**src/rtl/game_cmd_pkg.sv**
```systemverilog
// game_cmd_pkg: shared state type, command byte codes, source encodings and a saturating adder
package game_cmd_pkg;

    typedef enum logic [1:0] {
        ST_RUN    = 2'd0,
        ST_PAUSED = 2'd1,
        ST_DEAD   = 2'd2
    } state_t;

    localparam logic [7:0] CMD_NONE    = 8'h00;
    localparam logic [7:0] CMD_RESTART = 8'h52;
    localparam logic [7:0] CMD_PAUSE   = 8'h50;

    localparam logic [1:0] SRC_NONE = 2'd0;
    localparam logic [1:0] SRC_KEY  = 2'd1;
    localparam logic [1:0] SRC_BT   = 2'd2;

    // Adds up to two dropped requests and holds at 255 instead of wrapping.
    function automatic logic [7:0] sat_add(input logic [7:0] a, input logic [1:0] b);
        logic [8:0] s;
        s = {1'b0, a} + {7'd0, b};
        return s[8] ? 8'hFF : s[7:0];
    endfunction

endpackage

```
**src/rtl/key_debouncer.sv**
```systemverilog
// key_debouncer: synchronizes the raw active-low button and emits one pulse per accepted press
// Ports:
//   clk, reset  - clock and asynchronous active-high reset
//   key_n       - raw button, active-low, asynchronous to clk
//   key_event   - one-cycle pulse on the debounced released-to-pressed edge
module key_debouncer #(
    parameter int KEY_DEBOUNCE_CYCLES = 250000
) (
    input  logic clk,
    input  logic reset,
    input  logic key_n,
    output logic key_event
);

    localparam int CW = $clog2(KEY_DEBOUNCE_CYCLES + 1);

    logic          sync1;
    logic          sync2;
    logic          level;
    logic [CW-1:0] cnt;
    logic          settle;

    // The synchronized level must disagree with the accepted level for
    // KEY_DEBOUNCE_CYCLES consecutive cycles; settle marks the last of them.
    assign settle    = (sync2 != level) && (cnt == CW'(KEY_DEBOUNCE_CYCLES - 1));
    assign key_event = settle && sync2;

    always_ff @(posedge clk or posedge reset) begin
        if (reset) begin
            sync1 <= 1'b0;
            sync2 <= 1'b0;
            level <= 1'b0;
            cnt   <= '0;
        end else begin
            sync1 <= ~key_n;
            sync2 <= sync1;
            if (sync2 == level) begin
                cnt <= '0;
            end else if (settle) begin
                level <= sync2;
                cnt   <= '0;
            end else begin
                cnt <= cnt + CW'(1);
            end
        end
    end

endmodule

```
**src/rtl/game_cmd_arbiter.sv**
```systemverilog
// game_cmd_arbiter: merges the debounced key and UART command bytes into jump/restart/pause control
// Ports:
//   clk, reset     - pixel clock and asynchronous active-high reset
//   key_n          - raw on-board jump button, active-low
//   rx_data        - UART byte, valid while rx_valid is high
//   rx_valid       - one-cycle byte strobe
//   game_alive     - 1 while the game core is running
//   jump_pulse     - one-cycle jump command
//   restart_pulse  - one-cycle restart command
//   paused         - high while in the PAUSED state
//   cmd_src        - source of the last granted jump (0 none, 1 key, 2 Bluetooth)
//   drop_count     - saturating count of dropped jump requests
module game_cmd_arbiter
    import game_cmd_pkg::*;
#(
    parameter int KEY_DEBOUNCE_CYCLES = 250000,
    parameter int JUMP_COOLDOWN       = 5000000
) (
    input  logic       clk,
    input  logic       reset,
    input  logic       key_n,
    input  logic [7:0] rx_data,
    input  logic       rx_valid,
    input  logic       game_alive,
    output logic       jump_pulse,
    output logic       restart_pulse,
    output logic       paused,
    output logic [1:0] cmd_src,
    output logic [7:0] drop_count
);

    localparam int CW = $clog2(JUMP_COOLDOWN + 1);

    logic          key_event;
    logic          req_key;
    logic          req_bt;
    logic          req_restart;
    logic          req_pause;
    state_t        state;
    state_t        state_n;
    logic [CW-1:0] cooldown;
    logic [CW-1:0] cool_n;
    logic          ptr_bt;
    logic          ptr_n;
    logic [1:0]    src_n;
    logic          jump_n;
    logic          restart_n;
    logic [1:0]    drops;
    logic          win_bt;

    key_debouncer #(
        .KEY_DEBOUNCE_CYCLES(KEY_DEBOUNCE_CYCLES)
    ) u_key (
        .clk      (clk),
        .reset    (reset),
        .key_n    (key_n),
        .key_event(key_event)
    );

    assign paused = (state == ST_PAUSED);

    always_ff @(posedge clk or posedge reset) begin
        if (reset) begin
            req_key       <= 1'b0;
            req_bt        <= 1'b0;
            req_restart   <= 1'b0;
            req_pause     <= 1'b0;
            state         <= ST_RUN;
            cooldown      <= '0;
            ptr_bt        <= 1'b0;
            cmd_src       <= SRC_NONE;
            drop_count    <= '0;
            jump_pulse    <= 1'b0;
            restart_pulse <= 1'b0;
        end else begin
            req_key       <= key_event;
            req_bt        <= rx_valid && !(rx_data inside {CMD_NONE, CMD_RESTART, CMD_PAUSE});
            req_restart   <= rx_valid && (rx_data == CMD_RESTART);
            req_pause     <= rx_valid && (rx_data == CMD_PAUSE);
            state         <= state_n;
            cooldown      <= cool_n;
            ptr_bt        <= ptr_n;
            cmd_src       <= src_n;
            drop_count    <= sat_add(drop_count, drops);
            jump_pulse    <= jump_n;
            restart_pulse <= restart_n;
        end
    end

    // Priority: DEAD handling, then restart, then loss of the game, then
    // pause/resume and jump arbitration. In PAUSED and DEAD a key event is a
    // resume/restart command rather than a jump request, so it is never dropped.
    always_comb begin
        state_n   = state;
        cool_n    = (cooldown != '0) ? cooldown - CW'(1) : '0;
        ptr_n     = ptr_bt;
        src_n     = cmd_src;
        jump_n    = 1'b0;
        restart_n = 1'b0;
        drops     = 2'd0;
        win_bt    = 1'b0;
        if (state == ST_DEAD) begin
            drops = {1'b0, req_bt};
            if (req_restart || req_key) begin
                restart_n = 1'b1;
                state_n   = ST_RUN;
            end
        end else if (req_restart) begin
            restart_n = 1'b1;
            state_n   = ST_RUN;
            cool_n    = '0;
            drops     = {1'b0, req_key && (state == ST_RUN)};
        end else if (!game_alive) begin
            state_n = ST_DEAD;
            cool_n  = '0;
            drops   = {1'b0, req_bt} + {1'b0, req_key && (state == ST_RUN)};
        end else if (state == ST_PAUSED) begin
            drops = {1'b0, req_bt};
            if (req_pause || req_key) state_n = ST_RUN;
        end else begin
            if (req_pause) state_n = ST_PAUSED;
            if (cooldown != '0) begin
                drops = {1'b0, req_bt} + {1'b0, req_key};
            end else if (req_key || req_bt) begin
                // On a tie the pointer names the source that did not win last.
                win_bt = req_bt && (!req_key || ptr_bt);
                drops  = {1'b0, req_key && req_bt};
                jump_n = 1'b1;
                src_n  = win_bt ? SRC_BT : SRC_KEY;
                ptr_n  = !win_bt;
                cool_n = CW'(JUMP_COOLDOWN);
            end
        end
    end

endmodule

```
**config.mk**
```make
export PLATFORM = ihp-sg13g2
export DESIGN_NAME = game_cmd_arbiter
export DESIGN_NICKNAME = d
export VERILOG_FILES = /design/src/rtl/game_cmd_pkg.sv /design/src/rtl/key_debouncer.sv /design/src/rtl/game_cmd_arbiter.sv
export SDC_FILE = /design/constraint.sdc
export NUM_CORES = 1
export LEC_CHECK = 0
export BUFFER_PORTS_ARGS = -buffer_cell sg13g2_buf_2
export CORE_UTILIZATION = 55
export CTS_CLUSTER_DIAMETER = 30
export DETAILED_ROUTE_END_ITERATION = 10
export PLACE_DENSITY = 0.77
export SLEW_MARGIN = 20
export SYNTH_ARGS = -nofsm -noshare
export SYNTH_HDL_FRONTEND = slang
export SYNTH_HIERARCHICAL = 1
export SYNTH_SLANG_ARGS = --single-unit
```
**constraint.sdc**
```tcl
create_clock -name clk -period 3.54 [get_ports clk]
set_clock_uncertainty 0.15 [all_clocks]
set_input_delay 0.531 -clock clk [delete_from_list [all_inputs] [get_ports clk]]
set_output_delay 0.531 -clock clk [all_outputs]
set_load 0.02 [all_outputs]
```
# Yosys cells after proc, flatten, opt, wreduce, memory -nomap -nowiden

Cells that the tools add are included.

Add/subtract/negate cells: 5
Equality and inequality tests: 10
Muxes and demuxes: 33
Bitwise logic cells: 6
Reduce and logical (&&, ||, !) cells: 22

Operators by type and width:

| kind                    | count |
|---|---|
| $mux W23                | 7 |
| $mux W18                | 2 |
| $mux W2                 | 13 |
| $reduce_bool A23 Y1     | 1 |
| $sub A23 B1 Y23 const B | 1 |
| $add A18 B1 Y18 const B | 1 |
| $eq A18 B18 Y1 const B  | 1 |
| $eq A8 B7 Y1 const B    | 2 |
| $mux W1                 | 10 |
| $add A8 B2 Y9           | 1 |
| $logic_and A1 B1 Y1     | 8 |
| $logic_not A8 Y1        | 1 |
| $mux W8                 | 1 |
| $not A1 Y1              | 6 |
| $reduce_and A6 Y1       | 1 |
| $ne A5 B1 Y1 const B    | 1 |
| $ne A5 B2 Y1 const B    | 1 |
| $add A1 B1 Y2           | 2 |
| $logic_or A1 B1 Y1      | 4 |
| $logic_not A1 Y1        | 3 |
| $reduce_and A3 Y1       | 1 |
| $reduce_bool A3 Y1      | 1 |
| $eq A2 B1 Y1 const B    | 1 |
| $eq A2 B2 Y1 const B    | 1 |
| 5 further kinds         | 5 |

Bits in registers: 63
Input port bits: 13
Logic and storage cells: 91

# Depth between registers and ports, before layout

Gate-level depths: netlist of the first run.

Depth in word-level cells: 9
Mapped depth: 8

# Hierarchy

The synthesis of the first run kept the hierarchy.

By module, submodules not included:

| module           | instances | cells an instance | area each (µm²) | seq. area each (µm²) |
|---|---|---|---|---|
| game_cmd_arbiter | 1         | 217               | 3723.0          | 2008.5 |
| key_debouncer    | 1         | 103               | 1925.1          | 1028.8 |

# Worst setup path after synthesis of the first run

No wires, ideal clock.

Kind: register -> register
From: register cooldown[0]
To: register drop_count[3]
Setup time: 0.122 ns
Arrival time: 1.451 ns
Slack: 1.817 ns
Cell stages (with the launch flop): 8
Buffers on the path: 0
Cell sequence: dfrbpq_1 nor4_2 nand4_1 nor3_2 nor3_1 a221oi_1 nand3b_1 mux2_1

Longest elaborated chain between the ends: 8

RTL lines:

| what                   | RTL line                | text |
|---|---|---|
| start, declared        | game_cmd_arbiter.sv:41  | `logic [CW-1:0] cooldown;` |
| start signal, assigned | game_cmd_arbiter.sv:81  | `cooldown <= cool_n;` |
| $reduce_bool A23 Y1    | game_cmd_arbiter.sv:122 | `if (cooldown != '0) begin` |
| $mux W2                | game_cmd_arbiter.sv:122 |  |
| $mux W2                | game_cmd_arbiter.sv:117 | `end else if (state == ST_PAUSED) begin` |
| $mux W2                | game_cmd_arbiter.sv:113 | `end else if (!game_alive) begin` |
| $mux W2                | game_cmd_arbiter.sv:108 | `end else if (req_restart) begin` |
| $mux W2                | game_cmd_arbiter.sv:102 | `if (state == ST_DEAD) begin` |
| $add A8 B2 Y9          | game_cmd_pkg.sv:21      | `s = {1'b0, a} + {7'd0, b};` |
| $mux W8                | game_cmd_pkg.sv:22      | `return s[8] ? 8'hFF : s[7:0];` |
| end signal, assigned   | game_cmd_arbiter.sv:84  | `drop_count <= sat_add(drop_count, drops);` |
| end, declared          | game_cmd_arbiter.sv:29  | `output logic [7:0] drop_count` |

No other way between the ends.
A chain may end at the register's enable or synchronous reset.

# Worst setup path after layout of the first run

Ends and elaborated chain as after synthesis.

==> impl_metrics.csv, run 1 <==
group,metric,value,unit
clock_tree,hold_buffers,0,
yosys,synth.net_count,333,
timing,setup_tns,0,ns
pwr,p_sw_frac,0.203,
timing,slew_viol_final,0,
hold_path,hp-class,"reg2reg",
pwr,p_comb_frac,0.130,
outcome,status,"finished with violations",
die,nWellTaps,0,
pwr,power.density,321,nW/um2
drt,wl,8370,um
pwr,peakVddDrop,2110,uV
yosys,avgSynthCellArea,17.7,um2
timing,rsz0062_at_grt,"no",
global_route,grt_pass1_vias,2383,
yosys,synth.distinct_cells,29,
worst_setup_path,critPathArrivalTime,2.07,ns
finish,finalNonFillerCells,372,
pwr,switching_power,0.410,mW
outcome,violations,"fanout limit",
clock_tree,cts.repair.resized,0,
worst_setup_path,worstReg2RegStart,"cooldown[0]",
yosys,synth_cells,320,
finish,area_delta_synth_final,11.8,%
worst_setup_path,crit_fanout,6,
placement,dpl_cell_area,5910,um2
job,maxCapViolations,0,
drt,wl_metal4,177,um
finish,layout_common_cells,"62 x dfrbpq_1, 36 x nor2_1, 26 x o21ai_1",
finish,num-nets-final,385,
worst_setup_path,crit_start,"cooldown[0]",
pwr,leakagePower,260,nW
drt,vias,2310,
finish,multi_input_area,2430,um2
die,die_area,18600,um2
timing,fmax,0.498,GHz
yosys,synth_seq_cells,62,
placement,gp_congestion,0.446,
clock_tree,clk_pin_slew_worst_paths,0.03,ns
clock_tree,clock_latency,0.33,ns
die,start_util,0.570,
timing,post-route-period-util,0.567,
die,std_cell_rows,26,
die,num_io_pins,26,
clock_tree,cts_max_level,4,
global_route,grt_max_degree,17,
drt,drc,0,
drt,drtPass1Iterations,4,
finish,fillCellCount,488,
drt,wl_per_cell,22.5,um
finish,diodes,0,
die,dieWidth,136,um
hold_path,min_from,"u_key/sync1",
finish,postLayoutCoreUtil,0.637,
drt,wl_metal3,3160,um
clock_tree,cts_buffer_depth,2,
placement,hpwl,6250,um
global_route,grt_pass1_wl,13800,um
clock_tree,cts_root_buf,"buf_4",
worst_setup_path,endpoint_kind,"register",
clock_tree,clkSinkCount,62,
pwr,power_frac_seq,0.609,
clock_tree,cts_tree,"built",
yosys,netlist_area,5650,um2
timing,hold_violations,0,
finish,final_common_cell,"dfrbpq_1",
timing,worstMarginPinSlew,0.422,ns
finish,final_area,6310,um2
clock_tree,postCtsSetupBuffers,0,
drt,drt-metal2-wl,5040,um
worst_setup_path,cp.required,3.60,ns
yosys,ys_seq_area_frac,0.538,
die,core,9910,um2
timing,fin_crit,2.01,ns
global_route,antenna_found_initial,0,
pwr,p_int,1.61,mW
drt,vias_per_cell,6.21,
drt,drt_iter0_drc,127,
finish,ff_latch_area,3040,um2
worst_setup_path,startpoint_type,"register",
timing,drv_fanout,1,
worst_setup_path,critPathKind,"reg2reg",
timing,relSlewSlack,0.832,
placement,dp_cells,353,
yosys,yosysWarnings,4,
placement,port_buffers,25,
global_route,overflow,0,
drt,highest_layer,"Metal4",
global_route,grt_usage,0.0663,
die,fp.dieH,136,um
clock_tree,cts_inserted_buffers,17,
pwr,clock_power_share,0.261,
timing,setup_viol,0,
drt,ant_nets,0,
finish,drive_gt1_frac,0.134,
==> critical path, stage by stage, from the launching register on <==
cell and delay (ns):
dfrbpq_1 0.23, nor4_2 0.29, nand4_1 0.29, nor3_2 0.13, nor3_1 0.08, a221oi_1 0.39, nand3b_1 0.17, mux2_1 0.16
==> power groups by stage <==
stage | logic (mW) | clock network (mW) | registers (mW)
4_1_cts | 0.265 | 0.539 | 1.23
5_1_grt | 0.291 | 0.569 | 1.25
2_1_floorplan | 0.174 | 0 | 1.24
6_report | 0.263 | 0.528 | 1.23
3_5_place_dp | 0.261 | 0 | 1.24
3_3_place_gp | 0.253 | 0 | 1.23
==> cell families after synthesis <==
group           after synthesis  share of synthesized area
simple gates                150                      0.251
compound gates               43                     0.0739
buf+inv                      26                     0.0324
xor+xnor                     31                     0.0797
flops                        62                      0.538
mux                           8                     0.0257
==> per-layer routing <==
layer	global-route usage	vias to the layer above
Metal1	-	1256
Metal2	0.185	1017
Metal3	0.0917	37
Metal4	0	0
Metal5	0	-
==> metrics by stage <==
step	setup slack (ns)	hold slack (ns)	total power [mW]
3_3_place_gp	1.65	0.0346	1.49
3_5_place_dp	1.56	0.0363	1.50
5_1_grt	1.40	0.0476	2.11
6_report	1.53	0.0415	2.02
4_1_cts	1.54	0.0431	2.04
2_1_floorplan	1.82	0.0336	1.41
==> state kept, by name, indices dropped and copies added (netlist names) <==
name and cells:
req_bt 1, req_pause 1, req_key 1, cooldown 23, req_restart 1, u_key/level 1, state 2, drop_count 8
cmd_src 2, jump_pulse 1, u_key/sync2 1, u_key/cnt 18, restart_pulse 1, u_key/sync1 1
==> area by class of cell <==
cell class | count | area share
sequential | 62 | 0.481
clock buffer | 17 | 0.0621
timing repair buffer | 43 | 0.0566
clock inverter | 2 | 0.00172
inverter | 16 | 0.0138
multi-input combinational | 232 | 0.385
==> cell usage after synthesis (all sizes together) <==
library cell | n | area (um2)
and4 | 1 | 14.5
and2 | 7 | 63.5
nand2 | 16 | 116
mux2 | 8 | 145
o21ai | 26 | 236
a221oi | 2 | 29.0
nand3b | 3 | 38.1
or4 | 1 | 14.5
nor2b | 10 | 90.7
xor2 | 10 | 145
a22oi | 3 | 32.5
inv | 16 | 87.1
and3 | 3 | 38.1
nand4 | 7 | 76.2
xnor2 | 21 | 305
buf | 10 | 96.2
nand3 | 10 | 90.7
nand2b | 15 | 136
dfrbpq | 62 | 3040
nor3 | 22 | 221
or2 | 4 | 36.3
a21oi | 9 | 81.6
nor2 | 36 | 261
a21o | 3 | 38.1
nor4 | 15 | 218
==> final timing paths <==
path,endpoint,slack (ns),cells past startpoint
max,drop_count[3],1.53,7
min,u_key/sync2,0.04,0
max reg2reg,drop_count[3],1.53,7
min reg2reg,u_key/sync2,0.04,0
max in group asynchronous,cooldown[3],2.10,5
min in group asynchronous,drop_count[6],0.36,2
(Power assumes the default switching activity.)
==> inputs of run 2 (changes only) <==
Clock period 3.54 ns to 2.1 ns, I/O delays scaled along.
==> impl_metrics.csv, run 2 (synthesized netlist as in run 1, its figures left out) <==
group,metric,value,unit
clock_tree,clock_latency,0.33,ns
global_route,grt_pass1_wl,14000,um
die,dieWidth,136,um
global_route,overflow,0,
drt,drt_iter0_drc,125,
global_route,antenna_found_initial,0,
finish,area_delta_synth_final,13.5,%
finish,layout_common_cells,"62 x dfrbpq_1, 36 x nor2_1, 27 x buf_2",
worst_setup_path,critPathArrivalTime,1.90,ns
finish,drive_gt1_frac,0.136,
worst_setup_path,crit_fanout,6,
placement,gp_congestion,0.446,
clock_tree,postCtsSetupBuffers,0,
drt,vias,2393,
timing,setup_viol,0,
die,fp.dieH,136,um
global_route,grt_usage,0.0668,
finish,finalNonFillerCells,381,
die,nWellTaps,0,
timing,fmax,0.542,GHz
outcome,status,"finished with violations",
worst_setup_path,critPathKind,"reg2reg",
worst_setup_path,cp.required,2.16,ns
clock_tree,clk_pin_slew_worst_paths,0.03,ns
timing,post-route-period-util,0.879,
clock_tree,cts.repair.resized,0,
timing,relSlewSlack,0.885,
die,start_util,0.570,
timing,rsz0062_at_grt,"no",
pwr,peakVddDrop,4280,uV
drt,drtPass1Iterations,4,
timing,hold_violations,0,
timing,worstMarginPinSlew,0.288,ns
pwr,power.density,533,nW/um2
finish,num-nets-final,394,
timing,drv_fanout,1,
die,std_cell_rows,26,
timing,slew_viol_final,0,
drt,wl_per_cell,21.5,um
clock_tree,clkSinkCount,62,
worst_setup_path,startpoint_type,"register",
clock_tree,cts_root_buf,"buf_4",
die,core,9910,um2
drt,wl,8170,um
drt,ant_nets,0,
placement,dp_cells,359,
timing,fin_crit,1.85,ns
die,num_io_pins,26,
finish,largestRegisters,"cooldown (23), u_key/cnt (18), drop_count (8)",
global_route,grt_max_degree,17,
clock_tree,hold_buffers,3,
global_route,grt_pass1_vias,2439,
clock_tree,cts_max_level,4,
finish,largest_register,"cooldown",
clock_tree,cts_tree,"built",
die,die_area,18600,um2
clock_tree,cts_inserted_buffers,17,
placement,port_buffers,25,
pwr,leakagePower,259,nW
finish,final_common_cell,"dfrbpq_1",
drt,drc,0,
clock_tree,cts_buffer_depth,2,
drt,vias_per_cell,6.28,
hold_path,hp-class,"reg2reg",
finish,diodes,0,
outcome,violations,"fanout limit",
finish,fillCellCount,474,
placement,hpwl,6070,um
worst_setup_path,endpoint_kind,"register",
finish,largest_reg_flops,23,
job,maxCapViolations,0,
timing,setup_tns,0,ns
[run 2: cell types whose count changed in the layout (fill, tap and decap cells not counted)]
cell           previous run  this run
buf_2                    25        27
dlygate4sd3_1             0         3
buf_1                    18        22
[run 2: area by class of cell]
cell class | count | area [um2] | share of cell area
clock inverters | 2 | 10.9 | 0.00170
clock buffers | 17 | 392 | 0.0612
flip-flops and latches | 62 | 3040 | 0.474
multi-input cells | 232 | 2430 | 0.379
inverters | 16 | 87.1 | 0.0136
repair buffers | 52 | 454 | 0.0708
[run 2: metal layers]
| metal | vias to the layer above | track usage | routed length, um |
|---|---|---|---|
| Metal3 | 56 | 0.0967 | 3160 |
| Metal4 | 3 | 0.00102 | 263 |
| Metal5 | - | 0 | 40 |
| Metal2 | 1061 | 0.179 | 4710 |
| Metal1 | 1273 | - | - |
[run 2: critical path, cell delays in order (launching register included)]
cell and delay (ns):
dfrbpq_1 0.21, nor4_1 0.27, nand4_1 0.29, nor3_2 0.13
nor3_1 0.08, a221oi_1 0.16, buf_1 0.16, nand3b_1 0.11
mux2_1 0.16
[run 2: through the flow]
stage                     setup slack, ns  hold slack, ns  total power, mW   util  area [um2]
final                               0.255          0.0447             3.42  0.647        6410
after floorplan                     0.377          0.0336             2.39      -        5650
after CTS                           0.269          0.0459             3.44  0.647        6410
after detailed placement            0.278          0.0374             2.53  0.601        5960
after global placement              0.324          0.0350             2.51  0.601        5960
after global routing               0.0814          0.0558             3.57  0.647        6410
[run 2: where the power goes]
part	internal [mW]	switching [mW]
Sequential	1.93	0.153
Combinational	0.223	0.219
Clock	0.575	0.317
[run 2: final timing paths]
| kind | slack [ns] | start | to | depth (start not counted) |
|---|---|---|---|---|
| setup / recovery | 0.25 | cooldown[17] | drop_count[3] | 8 |
| hold / removal | 0.04 | u_key/sync1 | u_key/sync2 | 0 |
| setup reg to reg | 0.25 | cooldown[17] | drop_count[3] | 8 |
| hold reg to reg | 0.04 | u_key/sync1 | u_key/sync2 | 0 |
| max in group asynchronous | 1.13 | reset | cooldown[7] | 4 |
| min in group asynchronous | 0.20 | reset | drop_count[7] | 2 |
==> inputs of run 3 (changes only) <==
Settings changed: SYNTH_HIERARCHICAL 1 to not set.
==> impl_metrics.csv, run 3 <==
group,metric,value,unit
outcome,status,"finished with violations",
outcome,violations,"fanout limit",
clock_tree,clkSinkCount,62,
clock_tree,clock_latency,0.33,ns
global_route,grt_pass1_vias,2134,
placement,hpwl,5940,um
timing,hold_violations,0,
timing,setup_viol,0,
die,dieWidth,134,um
worst_setup_path,worstReg2RegEnd,"drop_count[3]",
global_route,grt_max_degree,17,
yosys,avgSynthCellArea,18.0,um2
pwr,clock_power_share,0.263,
finish,layout_common_cells,"62 x dfrbpq_1, 41 x nor2_1, 25 x buf_2",
clock_tree,cts_max_level,4,
yosys,ys_seq_area_frac,0.559,
die,std_cell_rows,25,
drt,drc,0,
clock_tree,clk_pin_slew_worst_paths,0.03,ns
worst_setup_path,critPathKind,"reg2reg",
worst_setup_path,rr_worst_depth,7,
yosys,synth_common_cells,"62 x dfrbpq_1, 41 x nor2_1, 20 x o21ai_1",
yosys,yosysMostFrequentCell,"dfrbpq_1",
pwr,power.density,551,nW/um2
drt,wl_per_cell,22.1,um
drt,drtPass1Iterations,4,
placement,pre_cts_ws,0.247,ns
worst_setup_path,worstReg2RegStart,"cooldown[0]",
drt,wl_metal3,3080,um
clock_tree,postCtsSetupBuffers,0,
yosys,ys.flop_type,"dfrbpq_1",
timing,post-route-period-util,0.867,
worst_setup_path,path_cells,"nor4_2, nand3_1, or3_1, a22oi_1, and3_1, nand3b_1, mux2_1",
clock_tree,cts.repair.resized,0,
timing,relSlewSlack,0.857,
finish,final_common_cell,"dfrbpq_1",
timing,rsz0062_at_grt,"no",
clock_tree,cts_buffer_depth,2,
pwr,peakVddDrop,5800,uV
pwr,switching_power,0.676,mW
pwr,p_comb_frac,0.126,
placement,gp_congestion,0.452,
worst_setup_path,startpoint_type,"register",
worst_setup_path,cp.required,2.16,ns
worst_setup_path,regToRegSetupSlack,0.28,ns
clock_tree,cts_inserted_buffers,17,
hold_path,min_delay_path_depth,2,
finish,drive_gt1_frac,0.126,
die,core,9340,um2
yosys,synth_cells,302,
drt,vias_per_cell,6.13,
yosys,synth_top_area_frac,0.559,
clock_tree,cts_tree,"built",
yosys,synth.distinct_cells,30,
drt,wl,7880,um
timing,setup_ws,0.279,ns
yosys,netlist_area,5440,um2
die,start_util,0.582,
job,maxCapViolations,0,
worst_setup_path,endpoint_kind,"register",
hold_path,hp-class,"in2reg",
worst_setup_path,crit_slowest_cell,"nand3_1",
finish,largest_reg_flops,23,
clock_tree,cts_root_buf,"buf_4",
timing,setup_tns,0,ns
drt,drt_iter0_drc,125,
timing,fmax,0.549,GHz
drt,wl_metal4,320,um
finish,num-nets-final,369,
timing,slew_viol_final,0,
die,die_area,18100,um2
yosys,synth_seq_cells,62,
die,num_io_pins,26,
pwr,p_int,2.71,mW
die,nWellTaps,0,
yosys,synth_largest_area_cell,"dfrbpq_1",
finish,diodes,0,
hold_path,min_to,"state[1]",
timing,fin_crit,1.82,ns
yosys,yosysWarnings,1,
timing,worstMarginPinSlew,0.358,ns
pwr,power_frac_seq,0.611,
worst_setup_path,cpPeakStageDelay,0.27,ns
hold_path,min_from,"game_alive",
global_route,grt_usage,0.0632,
finish,largestRegisters,"cooldown (23), u_key.cnt (18), drop_count (8)",
pwr,leakagePower,243,nW
global_route,antenna_found_initial,0,
die,fp.dieH,134,um
finish,area_delta_synth_final,13.1,%
drt,drt-metal2-wl,4460,um
drt,ant_nets,0,
global_route,grt_pass1_wl,12700,um
yosys,synth.net_count,315,
pwr,p_sw_frac,0.199,
worst_setup_path,critPathArrivalTime,1.88,ns
timing,drv_fanout,1,
yosys,synthTopCellsByArea,"dfrbpq_1 56%, nor2_1 5.5%, xnor2_1 4.8%",
placement,port_buffers,25,
drt,vias,2183,
finish,largest_register,"cooldown",
worst_setup_path,crit_fanout,6,
global_route,overflow,0,
timing,whs,0.0245,ns
## run 3: worst max-delay path by stage
stage,start,to,slack [ns]
floorplan,reset,cmd_src[0],0.34
global placement,game_alive,drop_count[6],0.30
detailed placement,game_alive,drop_count[5],0.25
CTS,cooldown[0],drop_count[6],0.28
global route,cooldown[0],drop_count[6],0.10
finish,cooldown[0],drop_count[3],0.28
## run 3: cells by family after synthesis
family,synth area share
AND/OR/NAND/NOR,0.235
AO/OA/AOI/OAI,0.0674
flip-flops,0.559
XOR/XNOR,0.0828
buffers and inverters,0.0297
multiplexers,0.0267
## run 3: layout make-up
type / instances / area (um2)
fill: 417 / 3200
sequential: 62 / 3040
multi-input combinational: 216 / 2240
clock buffer: 17 / 392
timing repair buffer: 42 / 377
inverter: 17 / 92.5
clock inverter: 2 / 10.9
## run 3: repair_timing
| item | in CTS | in global routing |
|---|---|---|
| endpoints found under the hold margin | 4 | 0 |
| endpoints found under the setup margin | 0 | 0 |
| hold buffers | 3 | 0 |
## run 3: metal layers
metal | part of all wire | vias up | track usage
Metal3 | 0.39 | 52 | 0.0908
Metal5 | 0.0024 | - | 0
Metal2 | 0.57 | 949 | 0.170
Metal1 | - | 1180 | -
Metal4 | 0.041 | 2 | 0.00183
## run 3: through the flow
step / instance area (um2) / util / total power, mW / instances
after floorplan: 5440 / - / 2.38 / 302
after global placement: 5700 / 0.610 / 2.48 / 334
after detailed placement: 5700 / 0.610 / 2.51 / 334
after CTS: 6150 / 0.658 / 3.42 / 356
after global routing: 6150 / 0.658 / 3.53 / 356
final: 6150 / 0.658 / 3.39 / 356
## run 3: critical path: cells and delay by family (launching register included)
kind / cells / cell delay (ns)
muxes: 1 / 0.16
and+or+nand+nor: 5 / 1.07
DFF: 1 / 0.22
AOI/OAI and AO/OA: 1 / 0.12
## run 3: power by group through the flow
stage	registers, mW	clock network (mW)	logic, mW
after global placement	2.07	0	0.412
after detailed placement	2.08	0	0.431
after global routing	2.10	0.957	0.476
after CTS	2.07	0.912	0.434
after floorplan	2.08	0	0.298
final	2.07	0.891	0.428
